**src/rtl/grid_access_arbiter.sv**
```systemverilog
// Round-robin arbiter sharing the single port of the level-grid RAM, with per-requester
// lock for atomic read-modify-write sequences and a tagged read-return path.
module grid_access_arbiter #(
  parameter int NUM_REQ    = 3,
  parameter int X_W        = 6,
  parameter int Y_W        = 5,
  parameter int D_W        = 3,
  parameter int RD_LATENCY = 1
) (
  input  logic                   clock,
  input  logic                   reset,
  input  logic [NUM_REQ-1:0]     req,
  input  logic [NUM_REQ-1:0]     req_lock,
  input  logic [NUM_REQ*X_W-1:0] req_x,
  input  logic [NUM_REQ*Y_W-1:0] req_y,
  input  logic [NUM_REQ-1:0]     req_write,
  input  logic [NUM_REQ*D_W-1:0] req_wdata,
  output logic [NUM_REQ-1:0]     gnt,
  output logic [NUM_REQ-1:0]     rvalid,
  output logic [D_W-1:0]         rdata,
  output logic [X_W-1:0]         grid_x,
  output logic [Y_W-1:0]         grid_y,
  output logic                   grid_write,
  output logic [D_W-1:0]         grid_in,
  input  logic [D_W-1:0]         grid_out
);

  // Handshake: a requester raises req[i] with its fields and holds them stable until it
  // sees gnt[i]; in the gnt cycle it either drops req[i] or presents its next access.
  localparam int IDX_W = (NUM_REQ > 1) ? $clog2(NUM_REQ) : 1;

  logic [IDX_W-1:0]   ptr;
  logic [IDX_W-1:0]   lock_id;
  logic               lock_valid;
  logic [NUM_REQ-1:0] elig;
  logic               found;
  logic [IDX_W-1:0]   win;
  logic [IDX_W-1:0]   next_ptr;
  logic [NUM_REQ-1:0] win_onehot;

  logic [NUM_REQ-1:0] tag_pipe [RD_LATENCY];

  // A requester on the port this cycle sits out the next edge.
  always_comb begin
    int idx;
    idx   = 0;
    elig  = req & ~gnt;
    found = 1'b0;
    win   = '0;
    if (lock_valid) begin
      found = elig[lock_id];
      win   = lock_id;
    end else begin
      for (int k = 0; k < NUM_REQ; k++) begin
        idx = int'(ptr) + k;
        if (idx >= NUM_REQ) idx = idx - NUM_REQ;
        if (!found && elig[idx]) begin
          found = 1'b1;
          win   = IDX_W'(idx);
        end
      end
    end
  end

  always_comb begin
    win_onehot = NUM_REQ'(1) << win;
    if (win == IDX_W'(NUM_REQ - 1)) next_ptr = '0;
    else                            next_ptr = win + 1'b1;
  end

  always_ff @(posedge clock or negedge reset) begin
    if (!reset) begin
      gnt        <= '0;
      grid_write <= 1'b0;
      grid_x     <= '0;
      grid_y     <= '0;
      grid_in    <= '0;
      ptr        <= '0;
      lock_valid <= 1'b0;
      lock_id    <= '0;
    end else begin
      gnt        <= found ? win_onehot : '0;
      grid_write <= found & req_write[win];
      if (found) begin
        grid_x     <= req_x[int'(win)*X_W +: X_W];
        grid_y     <= req_y[int'(win)*Y_W +: Y_W];
        grid_in    <= req_wdata[int'(win)*D_W +: D_W];
        ptr        <= next_ptr;
        lock_valid <= req_lock[win];
        lock_id    <= win;
      end
    end
  end

  // Read tags ride alongside the RAM pipeline so rvalid lines up with grid_out.
  always_ff @(posedge clock or negedge reset) begin
    if (!reset) begin
      for (int i = 0; i < RD_LATENCY; i++) tag_pipe[i] <= '0;
    end else begin
      tag_pipe[0] <= gnt & {NUM_REQ{~grid_write}};
      for (int i = 1; i < RD_LATENCY; i++) tag_pipe[i] <= tag_pipe[i-1];
    end
  end

  assign rvalid = tag_pipe[RD_LATENCY-1];
  assign rdata  = grid_out;

endmodule

```
**config.mk**
```make
export PLATFORM = asap7
export DESIGN_NAME = grid_access_arbiter
export DESIGN_NICKNAME = d
export VERILOG_FILES = /design/src/rtl/grid_access_arbiter.sv
export SDC_FILE = /design/constraint.sdc
export NUM_CORES = 1
export LEC_CHECK = 0
export BUFFER_PORTS_ARGS = -buffer_cell BUFx4_ASAP7_75t_R
export CAP_MARGIN = 20
export CORE_ASPECT_RATIO = 0.75
export CORE_MARGIN = 1
export CORE_UTILIZATION = 40
export CORNER = BC
export CTS_BUF_LIST = BUFx8_ASAP7_75t_R
export CTS_CLUSTER_SIZE = 14
export DETAILED_ROUTE_END_ITERATION = 12
export PLACE_DENSITY = 0.72
export SLEW_MARGIN = 25
export SYNTH_ARGS = -nofsm -noshare
export SYNTH_HDL_FRONTEND = slang
export SYNTH_SLANG_ARGS = --single-unit
```
**constraint.sdc**
```tcl
# times in ps, capacitances in fF
create_clock -name clock -period 371 [get_ports clock]
set_input_delay 18.55 -clock clock [delete_from_list [all_inputs] [get_ports clock]]
set_output_delay 18.55 -clock clock [all_outputs]
set_load 10 [all_outputs]
```
; Word-level counts from Yosys, hierarchy flattened
; Cells that the tools add are included.
[word_totals]
ff_bits = 26
in_bits = 56
out_inout_bits = 24
elab_cells = 73
[classes]
magnitude_cmp = 8
n_mul = 3
n_reduce_logical = 4
shifts = 4
n_bitwise = 5
mux = 33
add_sub_neg = 6
n_eq_ne = 1
[op_table]
columns = op, count
row1 = 32-bit two-way mux, 6
row2 = 32-bit by 4-bit < comparator with 1-bit output (second input constant), 3
row3 = 18-bit by 6-bit indexed part select with 6-bit output, 1
row4 = 1-bit two-way mux, 15
row5 = 15-bit by 6-bit indexed part select with 5-bit output, 1
row6 = 1-bit binary-select mux with 2-bit select, 6
row7 = 2-bit two-way mux, 5
row8 = 9-bit by 5-bit indexed part select with 3-bit output, 1
row9 = 2-bit by 2-bit multiplier with 4-bit output (second input constant), 2
row10 = 3-bit by 2-bit subtractor with 4-bit output (second input constant), 2
row11 = 3-bit AND, 2
row12 = 3-bit by 2-bit greater-or-equal comparator with 1-bit output (second input constant), 2
row13 = 2-bit by 3-bit < comparator with 1-bit output (second input constant), 2
row14 = 2-bit by 3-bit multiplier with 5-bit output (second input constant), 1
row15 = 2-bit by 1-bit adder with 3-bit output (second input constant), 1
row16 = 2-bit by 2-bit adder with 3-bit output (second input constant), 1
row17 = 3-bit two-way mux, 1
row18 = 3-bit NOT, 1
row19 = 1-bit by 2-bit left shift with 3-bit output (first input constant), 1
row20 = 2-bit by 2-bit subtractor with 3-bit output (second input constant), 1
row21 = 2-bit by 1-bit adder with 2-bit output (second input constant), 1
row22 = 2-bit equality test (second input constant), 1
row23 = 2-bit greater-or-equal comparator (second input constant), 1
row24 = 1-bit logical AND, 2
row25 = 3 further kinds, 4

; Depth between registers and ports, before layout
[depth]
depth_word = 19
ltp_mapped = 8
ltp_nobuf = 6

; Worst setup path before layout
; OpenSTA, ideal clock, no wires.
[synth_timing]
kind = register -> register
from = reg gnt[2]
to = reg grid_x[0]
setup_slack_ps = 147.8
synth_period_minus_slack_ps = 223.2
t_arrival_ps = 208.2
setup_time_ps = 15.0
required_time_ps = 356.0
n_path_buf = 1
stages_incl_launch_ff = 8
cell_sequence = DFFASRHQNx1 > AO22x2 > OR4x1 > OA211x2 > AOI21x1 > BUFx3 > AND4x1 > AO221x1
[synth_via]
elab_chain_len = 17
word_cells_on_any_way = 29
classes_between = mul (1) / shift (1) / mux (21) / bitwise (2) / reduce/logical (4)
[synth_lines]
columns = item, line_no
row1 = start: declaration, 18  ; output logic [NUM_REQ-1:0] gnt,
row2 = start signal: assignment, 82  ; gnt <= found ? win_onehot : '0;
row3 = 3-bit NOT *, 47  ; elig = req & ~gnt;
row4 = 3-bit AND *, 47
row5 = 1-bit binary-select mux with 2-bit select, 57  ; if (!found && elig[idx]) begin
row6 = 1-bit two-way mux (not written as such) (2 in series), 57
row7 = 1-bit two-way mux, 57
row8 = 1-bit two-way mux, 50  ; if (lock_valid) begin
row9 = 1-bit zero test, 57
row10 = 1-bit logical AND, 57
row11 = 1-bit two-way mux, 57
row12 = 1-bit two-way mux, 50
row13 = 1-bit zero test, 57
row14 = 1-bit logical AND, 57
row15 = 2-bit two-way mux, 57
row16 = 2-bit two-way mux, 50
row17 = 2-bit by 2-bit multiplier with 4-bit output, 85  ; grid_x <= req_x[int'(win)*X_W +: X_W];
row18 = 18-bit by 6-bit indexed part select with 6-bit output, 85
row19 = end signal: assignment, 85
row20 = end: declaration, 21  ; output logic [X_W-1:0] grid_x,
; Every way passes the cells marked *; elsewhere a longest branch is shown, timed or not. The select of a mux whose other input is x is not followed.
; A chain may end at the register's enable or synchronous reset.

; Final worst setup path
[layout_timing]
from = reg gnt[1]
to = reg grid_y[4]
[layout_via]
elab_chain_len = 17
word_cells_on_any_way = 29
classes_between = mul (1) / shift (1) / mux (21) / bitwise (2) / reduce/logical (4)
[layout_lines]
columns = item, line_no
row1 = 3-bit NOT *, 47
row2 = 3-bit AND *, 47
row3 = 1-bit binary-select mux with 2-bit select, 57
row4 = 1-bit two-way mux (not written as such) (2 in series), 57
row5 = 1-bit two-way mux, 57
row6 = 1-bit two-way mux, 50
row7 = 1-bit zero test, 57
row8 = 1-bit logical AND, 57
row9 = 1-bit two-way mux, 57
row10 = 1-bit two-way mux, 50
row11 = 1-bit zero test, 57
row12 = 1-bit logical AND, 57
row13 = 2-bit two-way mux, 57
row14 = 2-bit two-way mux, 50
row15 = 2-bit by 3-bit multiplier with 5-bit output, 86  ; grid_y <= req_y[int'(win)*Y_W +: Y_W];
row16 = 15-bit by 6-bit indexed part select with 5-bit output, 86
row17 = end signal: assignment, 86
row18 = end: declaration, 22  ; output logic [Y_W-1:0] grid_y,
; Marks and branches as above.

==> summary.txt <==
Layout
  • Share of cells above drive strength 1: 34.94%
  • Final nets: 327
  • ANT cells: 0
  • Layout area overhead: 41.49%
  • Layout Utilization: 57.63%

Timing
  • Clk_skew: approximately 1.7 ps
  • RSZ-0062 raised after global routing: no
  • Max Slew Vio Count: 0
  • Final Setup Violations: 0
  • Final clock period utilization by the worst path: 69.15%
  • FMAX: 3.898 GHz
  • Final worst path period need: 256.5 ps
  • Worst relative slew slack: between 60% and 70%
  • Hold Worst Slack: 1.896 ps
  • Worst Max-Slew Pin Slew: roughly 110 ps
  • Final Hold Fails: 0
  • Setup_tns: 0 ps

Clock tree
  • CTS clk-pin slew, worst paths: 13 ps
  • CTS Buffer Depth: 2
  • PostCTS Resize Cnt: 0
  • Clk sinks: 26
  • # Post-CTS Setup Buffers: 0
  • CTS tree: built
  • CTS Buf Count: 3
  • Clock latency on the worst-skew pair: 35 ps
  • Clock Tree Root: BUFx8
  • Post-cts hold buffer count: 1
  • H-tree depth: 1

Floorplan
  • Initial core utilization: 40.74%
  • Die Ht: 8.560 um
  • Core ar.: 56.34 um^2
  • Total die area: 91.99 um^2
  • Chip width: between 10 and 15 um
  • I/O pins: 80
  • Rows: 24

Drt
  • Wl on M2: 187 um
  • Post-Route WL: 513 um
  • DR WL M3: 200 um
  • Vias: 1875
  • Antenna viol nets, final: 0
  • Detail Route M4 WL: 96 um
  • Routed len/inst: 1.618 um
  • Residual DRC: 0
  • Via density per instance: 5.915
  • DRT iter0 DRCs: 73
  • 1st-pass router iterations: 4

Setup path
  • WP buf/inv: 1
  • Crit path capture type: flop
  • R2r setup slk: 114 ps
  • Critical path type: reg2reg
  • Largest fanout on the critical path: 47
  • Arrival time worst endpoint: 278 ps
  • Top Family by Delay on Critical Path: compound AO/OA/AOI/OAI gates
  • Worst R2R Path Depth: 7
  • CP peak stage delay: 49 ps
  • FF-to-FF Start: gnt[1]$_DFF_PN0_
  • Type of origin of the critical path: flop
  • CP max-delay cell: DFFASRHQNx1
  • CP required: 393 ps
  • FF-to-FF End: grid_y[4]$_DFFE_PN0P_
  • Cells along the critical path: AND2x2, OR4x1, AO32x1, BUFx3, NOR2x1, AO21x1, AO221x1

Logic synthesis
  • Post-synth ARST share: 100.0%
  • Synth Warn #: 1
  • Synth unique cells: 27
  • Cells after Synth: between 150 and 200
  • Top post-synthesis cells by count: INVx1 (42), DFFASRHQNx1 (26), AO21x1 (21), NOR2x1 (16), AND4x1 (15)
  • Simple-gate area share of the yosys netlist: approximately a fifth
  • Post-synthesis adder-cell area fraction: 0.5718%
  • Dominant cell type by area after synthesis: DFFASRHQNx1
  • Synth Cell Area: 22.95 um^2
  • Largest family of logic cells by synthesized area: compound AO/OA/AOI/OAI gates
  • Post-synthesis sequential area ratio: 42.95%
  • FF+latch count, synth: 26
  • Most used DFF post-synth: DFFASRHQNx1
  • Post-synthesis xor/xnor area fraction: 0%
  • Synth top area cells: DFFASRHQNx1 (43%), AO221x1 (8.9%), AO21x1 (8.0%), INVx1 (8.0%), AND4x1 (6.7%)
  • Most numerous cell in the Yosys netlist: INVx1
  • Post-Syn Area per Cell: 0.1275 um^2
  • Area fraction in compound gates after synthesis: 22.68%
  • Area fraction of the dominant cell type after synthesis: 42.95%

Worst hold path
  • HP Class: in2async

Pwr
  • Leakage: about 15 nW
  • P per Cell Area: 26740 nW/um^2
  • Worst IR Drop VDD: 5.249 mV

Global routing
  • Tot GR Track Use: 6.894%
  • First-pass GRT wire length: 820 um
  • GRT Residual Overflow: 0
  • Number of global-route vias before repair: 1757
  • Largest net degree at the start of global routing: 48

Placed design
  • GPL Wtd Cong: around 0.51
  • Buffers on Ports: 73
  • Post-DP HPWL: 399.8 um

Status
  • Outcome: finished, final reports clean

Flow run
  • Max cap viols: 0
[cells by family (layout without fill, tap and decap cells)]
family                   count (synthesis)  in the layout
buffers and inverters                   56            120
AND/OR/NAND/NOR                         51             51
AO/OA/AOI/OAI                           45             45
flip-flops                              26             26
adder cells (fa/ha/maj)                  1              1
other                                    1             26
[cell type report]
type	count	area (um^2)
timing repair buffer	75	7.611
sequential	26	9.856
tap	48	1.400
multi-input combinational	97	10.10
fill	313	23.87
inverter	42	1.837
clock buffer	3	0.5249
tie	26	1.137
[cell usage in the layout, fill, tap and decap left out, types with 2 or more instances in the layout]
cell type	instances
BUFx4	73
INVx1	42
DFFASRHQNx1	26
TIEHIx1	26
AO21x1	21
NOR2x1	16
AND4x1	15
AO221x1	14
AND2x2	8
NAND2x1	5
BUFx8	3
OR4x1	2
AOI21x1	2
OR3x1	2
[worst register-to-register path: stages (launching register included)]
cell         delay, ps
DFFASRHQNx1         49
AND2x2              25
OR4x1               26
AO32x1              36
BUFx3               44
NOR2x1              31
AO21x1              14
AO221x1             18
[flip-flops by register name, summed over array words and instances, names as in the netlist]
name / flops
gnt: 3
grid_in: 3
grid_write: 1
grid_x: 6
grid_y: 5
lock_id: 2
lock_valid: 1
ptr: 2
rvalid: 3
[metrics by stage]
step | cells | instance area [um^2] | worst slack [ps] | power, mW
5_1_grt | 317 | 32.47 | 107.4 | 0.8975
2_1_floorplan | 205 | 24.04 | 147.8 | 0.7104
3_3_place_gp | 313 | 31.87 | 121.6 | 0.8005
4_1_cts | 317 | 32.47 | 115.6 | 0.8728
6_report | 317 | 32.47 | 114.5 | 0.8683
3_5_place_dp | 313 | 31.87 | 117.5 | 0.8048
[per-layer routing]
metal / part of all wire [%] / GRT usage [%]
M2: 36 / 16.66
M3: 39 / 11.17
M4: 19 / 3.555
M5: 5.7 / 2.978
M6: 0 / 0
M7: 0 / 0
[report_power, final]
group | internal, mW | switching [mW] | leakage, nW | total (mW)
logic | 0.238 | 0.365 | 12.0 | 0.603
clock network | 0.0369 | 0.0312 | 0.457 | 0.0682
registers | 0.172 | 0.0247 | 2.90 | 0.197
[worst max path at each step]
stage / from / end / slack (ps) / cells past startpoint
6_report: gnt[1]$_DFF_PN0_ / grid_y[4]$_DFFE_PN0P_ / 114 / 7
4_1_cts: gnt[2]$_DFF_PN0_ / grid_y[0]$_DFFE_PN0P_ / 116 / 6
3_3_place_gp: gnt[2]$_DFF_PN0_ / grid_y[2]$_DFFE_PN0P_ / 122 / 6
3_5_place_dp: gnt[2]$_DFF_PN0_ / grid_y[0]$_DFFE_PN0P_ / 118 / 6
2_1_floorplan: gnt[2]$_DFF_PN0_ / grid_x[0]$_DFFE_PN0P_ / 148 / 7
5_1_grt: gnt[2]$_DFF_PN0_ / grid_x[4]$_DFFE_PN0P_ / 107 / 6
No activity file was read; power rests on OpenSTA's default activity.
